$ cat src/rtl/adc_ser_pkg.sv
// adc_ser_pkg: shared constants, beat type and FSM states for the ADC channel serializer
package adc_ser_pkg;
  localparam int NUM_CH = 8;
  localparam int CH_W = 3;
  localparam int DROP_CNT_W = 16;
  localparam int DATA_W = 24;
  typedef logic [NUM_CH-1:0][DATA_W-1:0] beat_t;
  typedef enum logic {IDLE, SEND} state_t;
endpackage

$ cat src/rtl/adc_beat_fifo.sv
// adc_beat_fifo: synchronous beat FIFO with registered storage; push+pop while full is legal
module adc_beat_fifo
  import adc_ser_pkg::*;
#(
  parameter int DEPTH = 8,
  parameter type T = beat_t
) (
  input  logic clk,
  input  logic rst,
  input  logic clr,
  input  logic push,
  input  logic pop,
  input  T     wr_data,
  output T     rd_data,
  output logic full,
  output logic empty
);
  localparam int AW = $clog2(DEPTH);
  T mem_q [DEPTH];
  logic [AW:0] wr_q, wr_d, rd_q, rd_d;
  always_comb begin
    wr_d = clr ? '0 : wr_q + (AW+1)'(push);
    rd_d = clr ? '0 : rd_q + (AW+1)'(pop);
  end
  always_ff @(posedge clk or posedge rst) begin
    if (rst) begin
      wr_q <= '0;
      rd_q <= '0;
    end else begin
      wr_q <= wr_d;
      rd_q <= rd_d;
    end
  end
  always_ff @(posedge clk) begin
    if (push && !clr) mem_q[wr_q[AW-1:0]] <= wr_data;
  end
  assign rd_data = mem_q[rd_q[AW-1:0]];
  assign empty = wr_q == rd_q;
  assign full = (wr_q[AW] != rd_q[AW]) && (wr_q[AW-1:0] == rd_q[AW-1:0]);
endmodule

$ cat src/rtl/adc_channel_serializer.sv
// adc_channel_serializer: buffers 8-channel beats and emits them as a channel-interleaved stream
// with frame marker; define ADC_SER_DROP_CNT_EN to add the saturating drop_cnt port.
module adc_channel_serializer
  import adc_ser_pkg::*;
#(
  parameter int DATA_WIDTH = 24,
  parameter int FRAME_LEN = 512,
  parameter int FIFO_DEPTH = 8
) (
  input  logic                  clk,
  input  logic                  rst,
  input  logic                  clr,
  input  logic                  in_valid,
  input  logic [DATA_WIDTH-1:0] sd_0,
  input  logic [DATA_WIDTH-1:0] sd_1,
  input  logic [DATA_WIDTH-1:0] sd_2,
  input  logic [DATA_WIDTH-1:0] sd_3,
  input  logic [DATA_WIDTH-1:0] sd_4,
  input  logic [DATA_WIDTH-1:0] sd_5,
  input  logic [DATA_WIDTH-1:0] sd_6,
  input  logic [DATA_WIDTH-1:0] sd_7,
  output logic [DATA_WIDTH-1:0] m_data,
  output logic [CH_W-1:0]       m_chan,
  output logic                  m_valid,
  input  logic                  m_ready,
  output logic                  m_last,
  output logic                  overflow
`ifdef ADC_SER_DROP_CNT_EN
  ,
  output logic [DROP_CNT_W-1:0] drop_cnt
`endif
);
  localparam int SW = $clog2(FRAME_LEN);
  localparam logic [CH_W-1:0] LAST_CH = CH_W'(NUM_CH - 1);
  typedef logic [NUM_CH-1:0][DATA_WIDTH-1:0] hold_t;
  hold_t in_beat, fifo_out, hold_q, hold_d;
  state_t state_q, state_d;
  logic [CH_W-1:0] ch_q, ch_d, m_chan_q, m_chan_d;
  logic [SW-1:0] samp_q, samp_d;
  logic [DATA_WIDTH-1:0] m_data_q, m_data_d;
  logic m_valid_q, m_valid_d, m_last_q, m_last_d, overflow_q, overflow_d;
  logic full, empty, push, pop, drop, hs;
  assign in_beat = {sd_7, sd_6, sd_5, sd_4, sd_3, sd_2, sd_1, sd_0};
  adc_beat_fifo #(.DEPTH(FIFO_DEPTH), .T(hold_t)) u_fifo (
    .clk(clk), .rst(rst), .clr(clr), .push(push), .pop(pop),
    .wr_data(in_beat), .rd_data(fifo_out), .full(full), .empty(empty)
  );
  // A pop on the ch7 handshake frees a slot, so a push into a full FIFO is accepted then.
  always_comb begin
    hs = state_q == SEND && m_ready;
    pop = !clr && !empty && (state_q == IDLE || (hs && ch_q == LAST_CH));
    push = !clr && in_valid && (!full || pop);
    drop = !clr && in_valid && full && !pop;
    state_d = state_q;
    ch_d = ch_q;
    samp_d = samp_q;
    hold_d = pop ? fifo_out : hold_q;
    if (clr) begin
      state_d = IDLE;
      ch_d = '0;
      samp_d = '0;
    end else if (state_q == IDLE) begin
      state_d = pop ? SEND : IDLE;
      ch_d = '0;
    end else if (hs) begin
      ch_d = ch_q == LAST_CH ? '0 : ch_q + CH_W'(1);
      samp_d = ch_q == LAST_CH ? samp_q + SW'(1) : samp_q;
      state_d = (ch_q != LAST_CH || pop) ? SEND : IDLE;
    end
    overflow_d = clr ? 1'b0 : overflow_q | drop;
    m_valid_d = state_d == SEND;
    m_chan_d = ch_d;
    m_data_d = hold_d[ch_d];
    m_last_d = m_valid_d && ch_d == LAST_CH && samp_d == SW'(FRAME_LEN - 1);
  end
`ifdef ADC_SER_DROP_CNT_EN
  logic [DROP_CNT_W-1:0] drop_cnt_q, drop_cnt_d;
  always_comb drop_cnt_d = clr ? '0 : (drop && drop_cnt_q != '1) ? drop_cnt_q + DROP_CNT_W'(1) : drop_cnt_q;
  always_ff @(posedge clk or posedge rst) begin
    if (rst) drop_cnt_q <= '0;
    else drop_cnt_q <= drop_cnt_d;
  end
  assign drop_cnt = drop_cnt_q;
`endif
  always_ff @(posedge clk or posedge rst) begin
    if (rst) begin
      state_q <= IDLE;
      ch_q <= '0;
      samp_q <= '0;
      hold_q <= '0;
      m_data_q <= '0;
      m_chan_q <= '0;
      m_valid_q <= 1'b0;
      m_last_q <= 1'b0;
      overflow_q <= 1'b0;
    end else begin
      state_q <= state_d;
      ch_q <= ch_d;
      samp_q <= samp_d;
      hold_q <= hold_d;
      m_data_q <= m_data_d;
      m_chan_q <= m_chan_d;
      m_valid_q <= m_valid_d;
      m_last_q <= m_last_d;
      overflow_q <= overflow_d;
    end
  end
  assign m_data = m_data_q;
  assign m_chan = m_chan_q;
  assign m_valid = m_valid_q;
  assign m_last = m_last_q;
  assign overflow = overflow_q;
endmodule

$ cat config.mk
export PLATFORM = ihp-sg13g2
export DESIGN_NAME = adc_channel_serializer
export DESIGN_NICKNAME = d
export VERILOG_FILES = /design/src/rtl/adc_ser_pkg.sv /design/src/rtl/adc_beat_fifo.sv /design/src/rtl/adc_channel_serializer.sv
export SDC_FILE = /design/constraint.sdc
export NUM_CORES = 2
export LEC_CHECK = 0
export ABC_AREA = 1
export BUFFER_PORTS_ARGS = -buffer_cell sg13g2_buf_2
export CORE_ASPECT_RATIO = 0.6
export CORE_MARGIN = 24
export CORE_UTILIZATION = 25
export DETAILED_ROUTE_END_ITERATION = 12
export PLACE_DENSITY = 0.36
export SKIP_CTS_REPAIR_TIMING = 1
export SYNTH_ARGS = -nofsm -noshare
export SYNTH_HDL_FRONTEND = slang
export SYNTH_SLANG_ARGS = --single-unit
$ cat constraint.sdc
create_clock -name clk -period 5.6 [get_ports clk]
set_clock_uncertainty 0.05 [all_clocks]
set_input_delay 0.56 -clock clk [delete_from_list [all_inputs] [get_ports clk]]
set_output_delay 0.56 -clock clk [all_outputs]
set_load 0.01 [all_outputs]
$ cat ihp-sg13g2_excerpts/config.mk
# From ihp-sg13g2/config.mk (excerpt)
# A value set with ?= is a default, which the design's own settings replace.
export DONT_USE_CELLS += \
sg13g2_lgcp_1 \
sg13g2_sighold \
sg13g2_slgcp_1 \
sg13g2_dfrbp_2
export CORE_MARGIN ?= 17.5
export PLACE_DENSITY ?= 0.65
export MIN_ROUTING_LAYER    ?= Metal2
export MAX_ROUTING_LAYER    ?= Metal5
$ cat ihp-sg13g2_excerpts/tech.lef
# From ihp-sg13g2/lef/sg13g2_tech.lef (excerpt)
LAYER Metal2
  TYPE ROUTING ;
  DIRECTION VERTICAL ;
  PITCH 0.48 ;
  WIDTH 0.20 ;
END Metal2
LAYER Metal3
  TYPE ROUTING ;
  DIRECTION HORIZONTAL ;
  PITCH 0.42 ;
  WIDTH 0.20 ;
END Metal3
LAYER Metal4
  TYPE ROUTING ;
  DIRECTION VERTICAL ;
  PITCH 0.48 ;
  WIDTH 0.20 ;
END Metal4
LAYER Metal5
  TYPE ROUTING ;
  DIRECTION HORIZONTAL ;
  PITCH 0.42 ;
  WIDTH 0.20 ;
END Metal5
# From ihp-sg13g2/lef/sg13g2_stdcell.lef (excerpt)
SITE CoreSite
  CLASS CORE ;
  SIZE 0.48 BY 3.78 ;
END CoreSite
$ cat ihp-sg13g2_excerpts/setRC.tcl
# From ihp-sg13g2/setRC.tcl (excerpt)
# kohm/um and pF/um, for estimates until the routed wires are extracted.
set_layer_rc -layer Metal2 -resistance 2.53519E-03 -capacitance 1.69121E-04
set_layer_rc -layer Metal3 -resistance 1.54329E-03 -capacitance 1.82832E-04
set_layer_rc -layer Metal4 -resistance 6.31424E-04 -capacitance 1.66454E-04
set_layer_rc -layer Metal5 -resistance 6.84051E-04 -capacitance 8.57431E-05
set_wire_rc -signal -resistance 2.07259E-03 -capacitance 1.73072E-04
set_wire_rc -clock -resistance 2.48603E-03 -capacitance 1.44812E-04
$ cat ihp-sg13g2_excerpts/cells.lib
/* Excerpt of the cell library that the flow read, with its values unchanged. Cells: for some kinds
   of gate, the type with the most instances after synthesis. It also covers part of the worst setup
   path after synthesis. Delay tables are given for some arcs of that path, cut to the rows and
   columns near its slews and loads. Further tables are examples, with their first few index points
   only. Everything else is left out. */
/* ihp-sg13g2/lib/sg13g2_stdcell_typ_1p20V_25C.lib */
library (sg13g2_stdcell_typ_1p20V_25C) {
  delay_model : table_lookup;
  capacitive_load_unit (1,pf);
  leakage_power_unit : "1pW";
  time_unit : "1ns";
  voltage_unit : "1V";
  nom_temperature : 25;
  nom_voltage : 1.2;
  operating_conditions (sg13g2_stdcell_typ_1p20V_25C) {
    process : 1;
    temperature : 25;
    voltage : 1.2;
  }
  lu_table_template (TIMING_DELAY_7x7ds1) {
    variable_1 : input_net_transition;
    variable_2 : total_output_net_capacitance;
  }
  power_lut_template (passive_POWER_7x1ds1) {
    variable_1 : input_transition_time;
  }
  cell (sg13g2_a21oi_1) {
    area : 9.072;
    cell_leakage_power : 114.477;
    pin (Y) {
      direction : "output";
      function : "!((A1*A2)+B1)";
      max_capacitance : 0.3;
    }
    pin (A1) {
      direction : "input";
      capacitance : 0.00301392;
      rise_capacitance : 0.00298592;
      fall_capacitance : 0.00304192;
    }
    pin (A2) {
      direction : "input";
      capacitance : 0.00304949;
      rise_capacitance : 0.00309582;
      fall_capacitance : 0.00300316;
    }
    pin (B1) {
      direction : "input";
      capacitance : 0.00287829;
      rise_capacitance : 0.0029488;
      fall_capacitance : 0.00280779;
    }
  }
  cell (sg13g2_and2_2) {
    area : 10.8864;
    pin (X) {
      direction : "output";
      function : "(A*B)";
      max_capacitance : 0.6;
      timing () {
        related_pin : "A";
        timing_sense : positive_unate;
        timing_type : combinational;
        cell_rise (TIMING_DELAY_7x7ds1) {
          index_1 ("0.0186, 0.0966, 0.174");
          index_2 ("0.001, 0.0468");
          values ( \
            "0.0820807, 0.159907", \
            "0.118442, 0.19711", \
            "0.144467, 0.225039" \
          );
        }
      }
    }
    pin (A) {
      direction : "input";
      capacitance : 0.00253864;
      rise_capacitance : 0.00254264;
      fall_capacitance : 0.00253463;
    }
    pin (B) {
      direction : "input";
      capacitance : 0.00255322;
      rise_capacitance : 0.00261141;
      fall_capacitance : 0.00249503;
    }
  }
  cell (sg13g2_buf_16) {
    area : 45.36;
    pin (X) {
      direction : "output";
      function : "A";
      max_capacitance : 4.8;
      timing () {
        related_pin : "A";
        timing_sense : positive_unate;
        timing_type : combinational;
        cell_fall (TIMING_DELAY_7x7ds1) {
          index_1 ("0.0186, 0.0966");
          index_2 ("0.001, 0.3744, 0.624");
          values ( \
            "0.0631229, 0.12956, 0.165312", \
            "0.100157, 0.167888, 0.203552" \
          );
        }
      }
    }
    pin (A) {
      direction : "input";
      capacitance : 0.0170499;
      rise_capacitance : 0.0173358;
      fall_capacitance : 0.016764;
    }
  }
  cell (sg13g2_buf_4) {
    area : 14.5152;
    pin (X) {
      direction : "output";
      function : "A";
      max_capacitance : 1.2;
      timing () {
        related_pin : "A";
        timing_sense : positive_unate;
        timing_type : combinational;
        cell_fall (TIMING_DELAY_7x7ds1) {
          index_1 ("0.0186, 0.0966, 0.174");
          index_2 ("0.001, 0.0936");
          values ( \
            "0.0624446, 0.126646", \
            "0.0998451, 0.165055", \
            "0.124525, 0.191821" \
          );
        }
      }
    }
    pin (A) {
      direction : "input";
      capacitance : 0.00370215;
      rise_capacitance : 0.0038592;
      fall_capacitance : 0.00354511;
    }
  }
  cell (sg13g2_dfrbpq_1) {
    area : 48.9888;
    cell_leakage_power : 510.516;
    pin (Q) {
      direction : "output";
      function : "IQ";
      max_capacitance : 0.3;
    }
    pin (CLK) {
      direction : "input";
      capacitance : 0.00276968;
      rise_capacitance : 0.00296935;
      fall_capacitance : 0.00253673;
      internal_power () {
        rise_power (passive_POWER_7x1ds1) {
          index_1 ("0.0186, 0.0966, 0.174");
          values ( \
            "0.0110468, 0.0106605, 0.0106869" \
          );
        }
      }
    }
    pin (D) {
      direction : "input";
      capacitance : 0.00141962;
      rise_capacitance : 0.00140953;
      fall_capacitance : 0.00142972;
    }
    pin (RESET_B) {
      direction : "input";
      capacitance : 0.00508666;
      rise_capacitance : 0.00509659;
      fall_capacitance : 0.00507838;
    }
    ff (IQ,IQN) {
      clear : "RESET_B'";
      clocked_on : "CLK";
      next_state : "D";
    }
  }
  cell (sg13g2_inv_1) {
    area : 5.4432;
    cell_leakage_power : 63.0032;
    pin (Y) {
      direction : "output";
      function : "!(A)";
      max_capacitance : 0.3;
    }
    pin (A) {
      direction : "input";
      capacitance : 0.00286745;
      rise_capacitance : 0.0029192;
      fall_capacitance : 0.00281571;
    }
  }
  cell (sg13g2_inv_2) {
    area : 7.2576;
    pin (Y) {
      direction : "output";
      function : "!(A)";
      max_capacitance : 0.6;
      timing () {
        related_pin : "A";
        timing_sense : negative_unate;
        timing_type : combinational;
        cell_rise (TIMING_DELAY_7x7ds1) {
          index_1 ("0.0966, 0.174");
          index_2 ("0.001, 0.0468");
          values ( \
            "0.0336635, 0.126716", \
            "0.0413265, 0.160105" \
          );
        }
      }
    }
    pin (A) {
      direction : "input";
      capacitance : 0.00567488;
      rise_capacitance : 0.0057764;
      fall_capacitance : 0.00557335;
    }
  }
  cell (sg13g2_nand2_1) {
    area : 7.2576;
    cell_leakage_power : 81.2456;
    pin (Y) {
      direction : "output";
      function : "!(A*B)";
      max_capacitance : 0.3;
    }
    pin (A) {
      direction : "input";
      capacitance : 0.00288593;
      rise_capacitance : 0.00292764;
      fall_capacitance : 0.00284422;
    }
    pin (B) {
      direction : "input";
      capacitance : 0.00297812;
      rise_capacitance : 0.00309603;
      fall_capacitance : 0.0028602;
    }
  }
  cell (sg13g2_nand2_2) {
    area : 10.8864;
    pin (Y) {
      direction : "output";
      function : "!(A*B)";
      max_capacitance : 0.6;
      timing () {
        related_pin : "B";
        timing_sense : negative_unate;
        timing_type : combinational;
        cell_fall (TIMING_DELAY_7x7ds1) {
          index_1 ("0.0186, 0.0966");
          index_2 ("0.001, 0.0468, 0.078");
          values ( \
            "0.0335398, 0.133185, 0.199677", \
            "0.0573555, 0.170153, 0.237361" \
          );
        }
      }
    }
    pin (A) {
      direction : "input";
      capacitance : 0.00559162;
      rise_capacitance : 0.00568422;
      fall_capacitance : 0.00549903;
    }
    pin (B) {
      direction : "input";
      capacitance : 0.00571313;
      rise_capacitance : 0.00595231;
      fall_capacitance : 0.00547395;
    }
  }
  cell (sg13g2_nor3_2) {
    area : 16.3296;
    pin (Y) {
      direction : "output";
      function : "!(A+B+C)";
      max_capacitance : 0.6;
      timing () {
        related_pin : "C";
        timing_sense : negative_unate;
        timing_type : combinational;
        cell_rise (TIMING_DELAY_7x7ds1) {
          index_1 ("0.0186, 0.0966");
          index_2 ("0.001, 0.0468");
          values ( \
            "0.0462979, 0.253526", \
            "0.0695274, 0.282839" \
          );
        }
      }
    }
    pin (A) {
      direction : "input";
      capacitance : 0.00575969;
      rise_capacitance : 0.00569391;
      fall_capacitance : 0.00582547;
    }
    pin (B) {
      direction : "input";
      capacitance : 0.0057518;
      rise_capacitance : 0.00575015;
      fall_capacitance : 0.00575344;
    }
    pin (C) {
      direction : "input";
      capacitance : 0.00557185;
      rise_capacitance : 0.00574315;
      fall_capacitance : 0.00540054;
    }
  }
  cell (sg13g2_o21ai_1) {
    area : 9.072;
    cell_leakage_power : 126.64;
    pin (Y) {
      direction : "output";
      function : "!((A1+A2)*B1)";
      max_capacitance : 0.3;
      timing () {
        related_pin : "A2";
        timing_sense : negative_unate;
        timing_type : combinational;
        cell_rise (TIMING_DELAY_7x7ds1) {
          index_1 ("0.0186, 0.0966");
          index_2 ("0.001, 0.0234, 0.039");
          values ( \
            "0.0584838, 0.216364, 0.323736", \
            "0.0878974, 0.251992, 0.359716" \
          );
        }
      }
    }
    pin (A1) {
      direction : "input";
      capacitance : 0.00337155;
      rise_capacitance : 0.00346418;
      fall_capacitance : 0.00327892;
    }
    pin (A2) {
      direction : "input";
      capacitance : 0.0033406;
      rise_capacitance : 0.00352754;
      fall_capacitance : 0.00315366;
    }
    pin (B1) {
      direction : "input";
      capacitance : 0.00320963;
      rise_capacitance : 0.00329962;
      fall_capacitance : 0.00311964;
    }
  }
}
; ---- Yosys cells after proc, flatten, opt, wreduce, memory -nomap -nowiden
; Memory sizes are Yosys's and may differ from the RTL's.
; Index checks and enable logic that the tools add are counted.
[totals]
mem_count = 1
ramBits = 1536
inputBits = 197
elab_cells = 71
out_inout_bits = 30
reg_bits = 239
[op_classes]
n_reduce_logical = 19
muxes = 21
bitwise_logic = 2
n_eq_ne = 7
addsub = 4
order_cmp = 1
[mem_list]
columns = memory, words, word_bits, rd, rd_clocked_by_memory_dff, write_ports, line_no
row1 = u_fifo.mem_q, 8, 192, 1, 0, 1, adc_beat_fifo.sv:19  ; T mem_q [DEPTH];
[ops]
columns = op, count
row1 = $mux W192, 1
row2 = $bmux W24 S3, 1
row3 = $mux W9, 4
row4 = $mux W24, 1
row5 = $logic_and A1 B1 Y1, 12
row6 = $mux W3, 4
row7 = $add A9 B1 Y9 const B, 1
row8 = $eq A9 B9 Y1 const B, 1
row9 = $add A4 B1 Y4, 2
row10 = $mux W1, 8
row11 = $mux W4, 2
row12 = $eq A3 B3 Y1 const B, 2
row13 = $eq A4 B4 Y1, 1
row14 = $logic_not A1 Y1, 4
row15 = $lt A3 B4 Y1 const B, 1
row16 = $add A3 B1 Y3 const B, 1
row17 = $eq A3 B3 Y1, 1
row18 = $logic_or A1 B1 Y1, 3
row19 = $ne A3 B3 Y1 const B, 1
row20 = $ne A1 B1 Y1, 1
row21 = $not A1 Y1, 1
row22 = $or A1 B1 Y1, 1

; ---- Longest topological paths before layout
[logic_depth]
word_depth = 11
depth_mapped = 18

; ---- By module
; From an unflattened synthesis, not the netlist that was laid out.
[unflattened]
cells_unflattened = 11229
area_unflattened_um2 = 168574.1
[modules_own_cells]
columns = module, cells_per_inst, seq_area_each_um2, instances, area_per_inst_um2
row1 = adc_beat_fifo, 9957, 75638.7, 1, 148410.7
row2 = adc_channel_serializer, 1272, 11316.4, 1, 20163.4

; ---- Least setup slack after synthesis
; OpenSTA, ideal clock, no wires.
[synth_path]
kind = in2reg
from = input port m_ready
to = memory u_fifo.mem_q[3][100] (netlist name)
path_buffers = 5
setup_slack_ns = 3.742
cell_stages = 16
arrival_time_ns = 1.681
cell_sequence = nand2_2 nor3_2 nand2_2 nand2_2 nand2_2 nand2_2 and2_2 buf_8 nand3_1 inv_2 nand2_2 buf_4 buf_16 buf_16 buf_16 o21ai_1
[synth_between]
elab_chain_len = 9
[synth_lines]
columns = element, line_no
row1 = from (decl), adc_channel_serializer.sv:25  ; input logic m_ready,
row2 = $logic_and A1 B1 Y1, adc_channel_serializer.sv:50  ; hs = state_q == SEND && m_ready;
row3 = $logic_and A1 B1 Y1, adc_channel_serializer.sv:51  ; pop = !clr && !empty && (state_q == IDLE || (hs && ch_q == LAST_CH));
row4 = $logic_or A1 B1 Y1, adc_channel_serializer.sv:51
row5 = $logic_and A1 B1 Y1, adc_channel_serializer.sv:51
row6 = $logic_or A1 B1 Y1, adc_channel_serializer.sv:52  ; push = !clr && in_valid && (!full || pop);
row7 = $logic_and A1 B1 Y1, adc_channel_serializer.sv:52
row8 = $logic_and A1 B1 Y1, adc_beat_fifo.sv:35  ; if (push && !clr) mem_q[wr_q[AW-1:0]] <= wr_data;
row9 = $mux W1, adc_beat_fifo.sv:35
row10 = $mux W1 (implied by the code), adc_beat_fifo.sv:35
row11 = to (decl), adc_beat_fifo.sv:19
; Every way passes these cells.

; ---- Worst setup path after layout
[layout_path]
from = input port clr
to = memory u_fifo.mem_q[4][185] (netlist name)
[layout_between]
elab_chain_len = 8
elab_cells_between_ends = 9
cone_classes = mux (2) / reduce/logical (7)
[layout_lines]
columns = element, line_no
row1 = from (decl), adc_channel_serializer.sv:12  ; input logic clr,
row2 = $logic_not A1 Y1 *, "adc_beat_fifo.sv:35, adc_channel_serializer.sv:51, adc_channel_serializer.sv:52"
row3 = $logic_and A1 B1 Y1 (2 in series), adc_channel_serializer.sv:51
row4 = $logic_or A1 B1 Y1, adc_channel_serializer.sv:52
row5 = $logic_and A1 B1 Y1, adc_channel_serializer.sv:52
row6 = $logic_and A1 B1 Y1 *, adc_beat_fifo.sv:35
row7 = $mux W1 *, adc_beat_fifo.sv:35
row8 = $mux W1 (implied by the code) *, adc_beat_fifo.sv:35
; Mark *: on every way between the ends. The rest lies on a longest branch, timed or not.

; ---- Cells and area after synthesis, for the excerpt's cell types
[synth_cell_usage]
columns = lib_cell, count, total_area_um2
row1 = nand2_1, 2122, 15400.6
row2 = o21ai_1, 2109, 19132.8
row3 = dfrbpq_1, 1775, 86955.1
row4 = inv_1, 786, 4278.4
row5 = a21oi_1, 745, 6758.6
row6 = buf_4, 184, 2670.8
row7 = buf_16, 30, 1360.8
row8 = nand2_2, 16, 174.2
row9 = nor3_2, 2, 32.7
row10 = inv_2, 2, 14.5
row11 = and2_2, 1, 10.9
row12 = other types (16), 2094, 19653.6
row13 = all cells, 9866, 156443.0

; ---- Slew, load and delay along the worst setup path after synthesis
; OpenSTA, ideal clock, no wires.
[synth_path_start]
kind = in2reg
port_arrival_ns = 0.5600
[synth_arcs]
columns = lib_cell, pins, edges, input_slew_ns, fanout, output_load_pF, cell_delay_ns, t_out_ns
row1 = nand2_2, B to Y, rise to fall, 0.0000, 3, 0.0111, 0.0491, 0.6091
row2 = nor3_2, C to Y, fall to rise, 0.0462, 2, 0.0086, 0.0892, 0.6983
row3 = nand2_2, A to Y, rise to fall, 0.0933, 4, 0.0143, 0.0828, 0.7811
row4 = nand2_2, A to Y, fall to rise, 0.0658, 2, 0.0088, 0.0454, 0.8265
row5 = nand2_2, A to Y, rise to fall, 0.0369, 2, 0.0083, 0.0496, 0.8760
row6 = nand2_2, A to Y, fall to rise, 0.0403, 2, 0.0055, 0.0328, 0.9089
row7 = and2_2, A to X, rise to rise, 0.0268, 1, 0.0087, 0.0990, 1.0079
row8 = buf_8, A to X, rise to rise, 0.0374, 6, 0.0176, 0.0715, 1.0794
row9 = nand3_1, A to Y, rise to fall, 0.0232, 2, 0.0110, 0.1068, 1.1862
row10 = inv_2, A to Y, fall to rise, 0.1156, 3, 0.0117, 0.0588, 1.2449
row11 = nand2_2, A to Y, rise to fall, 0.0478, 1, 0.0036, 0.0416, 1.2865
row12 = buf_4, A to X, fall to fall, 0.0301, 3, 0.0238, 0.0838, 1.3704
row13 = buf_16, A to X, fall to fall, 0.0334, 7, 0.0645, 0.0815, 1.4518
row14 = buf_16, A to X, fall to fall, 0.0284, 7, 0.1174, 0.0885, 1.5403
row15 = buf_16, A to X, fall to fall, 0.0379, 10, 0.0315, 0.0777, 1.6181
row16 = o21ai_1, A2 to Y, fall to rise, 0.0225, 1, 0.0014, 0.0629, 1.6809
[synth_path_end]
arrival_time_ns = 1.6809
required_ns = 5.4226
setup_slack_ns = 3.7416

==> flow_summary.toml <==
[floorplan]
chipHeight_um = 661
dieArea_um2 = 707000
taps = 0
start_util_pct = 25.2
die_width_um = 1070
io_pins = 227
core_um2 = 621000
num_rows = 161

[clocking]
cts_made_buffers = 263
clk_pin_slew_worst_paths_ps = 30
tritoncts = "built"
clk_path_buf_depth = 4
cts_num_sinks = 1775
clock_latency_late_sink_ps = 460
ctsRootBufferMaster = "sg13g2_buf_16"
cts-htree-levels = 5

[timing]
grt_setup_unrepaired = "no"
max-slew-margin-rel_pct = 56.0
fanout_violations = 0
period_needed_ps = 3260
final_max_slew_viol_count = 0
setup_tns_ps = 0
finalHoldViolations = 0
worst_pin_slew_ps = 1100
setup_slack_ps = 2340
setup_viol = 0
layout_worst_path_cycle_share_pct = 58.3
achievable-frequency_mhz = 306

[min_path]
hold_path_depth = 2
class_of_the_tightest_hold_or_removal_check = "flip-flop to flip-flop"
hp-start = "u_fifo.mem_q[1][36]"
worst_hold_path.endpoint = "u_fifo.mem_q[1][36]"

[critical_path]
timing.critical_path.from_type = "input pin"
setup.worst_path.end_class = "flip-flop"
worst-r2r-cell-count = 13
r2r_setup_slack_ps = 2410
reg2reg_to = "u_fifo.mem_q[4][185]"
required_ps = 5850
timing.rr.start = "m_chan[0]"
path_class = "input pin to flip-flop"
timing.critical_path.fanout_max = 8
cp_data_arrival_time_ps = 3520

[place]
place.detailed.hpwl_um = 340000
gp_congestion = 0.465
dp_worst_setup_slack_ps = 1870
portbufs = 226

[run]
cap_viol_max_count = 0

[detailed_routing]
drt-total-wl_um = 429000
route.detailed.wl_per_inst_um = 35.0
route.vias.total = 69100
drtIter0Drc = 2254
detail_route.drc_violations = 0
ant_nets = 0
drt-pass1-iter-count = 5
via_to_cell_ratio = 5.64

[yosys]
syn-mean-instance-area_um2 = 15.9
yosysWarnings = 1
synth_seq_area_share_pct = 55.6
post_synth_num_cell_types = 27
synth.ff_latch_count = 1775
post_synth_inst_count = 9866
mappedNetlistArea_um2 = 156000

[grt]
grt_overflow = 0
antenna_found_initial = 7
first_global_vias = 74000
grt_use_total_pct = 7.60
grt_pass1_wl_um = 606000
grt_start_max_net_pins = 9

[power_and_ir_drop]
leakagePower_nw = 28300
vdd_drop_max_v = 0.00420
fin_total_pwr_mw = 34.6
pwr_cell_area_nw_per_um2 = 193

[run_status]
outcome = "complete, no violations"

[finish]
final_common_cell = "sg13g2_nand2_1"
layout-drive-gt1-share_pct = 4.36
num-nets-final = 12500
mostFrequentLayoutCells = "2122 x sg13g2_nand2_1, 2109 x sg13g2_o21ai_1, 1775 x sg13g2_dfrbpq_1"
area_delta_synth_final_pct = 14.6
[worst max-delay path, stage by stage]
cell and delay [ps]:
sg13g2_dlygate4sd3_1 410, sg13g2_buf_2 130, sg13g2_inv_1 140, sg13g2_nand2_2 90
sg13g2_nand2_2 40, sg13g2_and2_2 130, sg13g2_nand3_1 860, sg13g2_buf_2 400
sg13g2_buf_1 210, sg13g2_buf_1 190, sg13g2_buf_1 190, sg13g2_o21ai_1 130
[sequential cells by signal (all words and copies together), names as in the netlist]
signal and count:
m_chan 3, m_valid 1, u_fifo.wr_q 4, samp_q 9
u_fifo.rd_q 4, overflow 1, m_data 24, hold_q 192
m_last 1, u_fifo.mem_q 1536
[per-stage QoR]
stage,utilization (%),area [µm²],std cells,hold WS (ps)
after floorplan,-,168000,11400,215
after global placement,26.9,167000,12000,226
after detailed placement,26.9,167000,12000,229
after CTS,28.9,179000,12300,-13.5
after global routing,28.9,179000,12300,145
final,28.9,179000,12300,235
[cell usage after synthesis (all sizes together)]
library cell  count  area share, %
dfrbpq         1775             56
a21oi           745            4.3
tiehi             1         0.0046
nand4             5          0.035
a21o              1         0.0081
nor2            685            3.2
nor3             98           0.58
nand3           383            2.2
nand2b          188            1.1
and2            101           0.59
nor2b             6          0.035
xnor2             4          0.037
o21ai          2109             12
inv             788            2.7
xor2              1         0.0093
nand2          2138             10
nand3b           78           0.63
buf             760            6.7
[power breakdown]
group	internal, mW	switching, mW
Clock	6.88	4.11
Sequential	19.4	0.590
Combinational	1.20	2.41
[metal layers]
layer	share of wire, %	wire length, µm	track usage (%)
Metal2	45	191000	14.7
Metal3	55	235000	15.4
Metal4	0.59	2530	0.0281
Metal5	0.095	407	0.0240
[layout make-up]
class,count,area (µm²)
Antenna cell,2,10.9
Clock buffer,265,12000
Sequential cell,1775,87000
Tie cell,1536,11100
Timing Repair Buffer,1351,10300
Fill cell,42400,442000
Inverter,788,4290
Clock inverter,1,5.44
Multi-Input combinational cell,6542,54600
[worst max path at each step]
stage	start	to	slack [ps]	cells after the start
after global placement	m_ready	u_fifo.mem_q[4][161]	1890	14
after CTS	m_valid	u_fifo.mem_q[4][180]	2160	13
after detailed placement	m_ready	u_fifo.mem_q[4][180]	1870	14
final	clr	u_fifo.mem_q[4][185]	2340	12
after floorplan	rst	hold_q[0]	740	1
after global routing	m_chan[0]	u_fifo.mem_q[4][185]	1960	13
[logic make-up (layout without fill, tap and decap cells)]
logic type	count (synthesis)	count (layout)	synth area share [%]
DFF	1775	1775	55.6
xor gates and xnor gates	5	5	0.0464
and+or+nand+nor	3682	3682	18.3
buffers and inverters	1548	2405	9.49
other	1	1538	0.00464
AOI/OAI and AO/OA	2855	2855	16.6
Power figures use the tool's default switching activity.
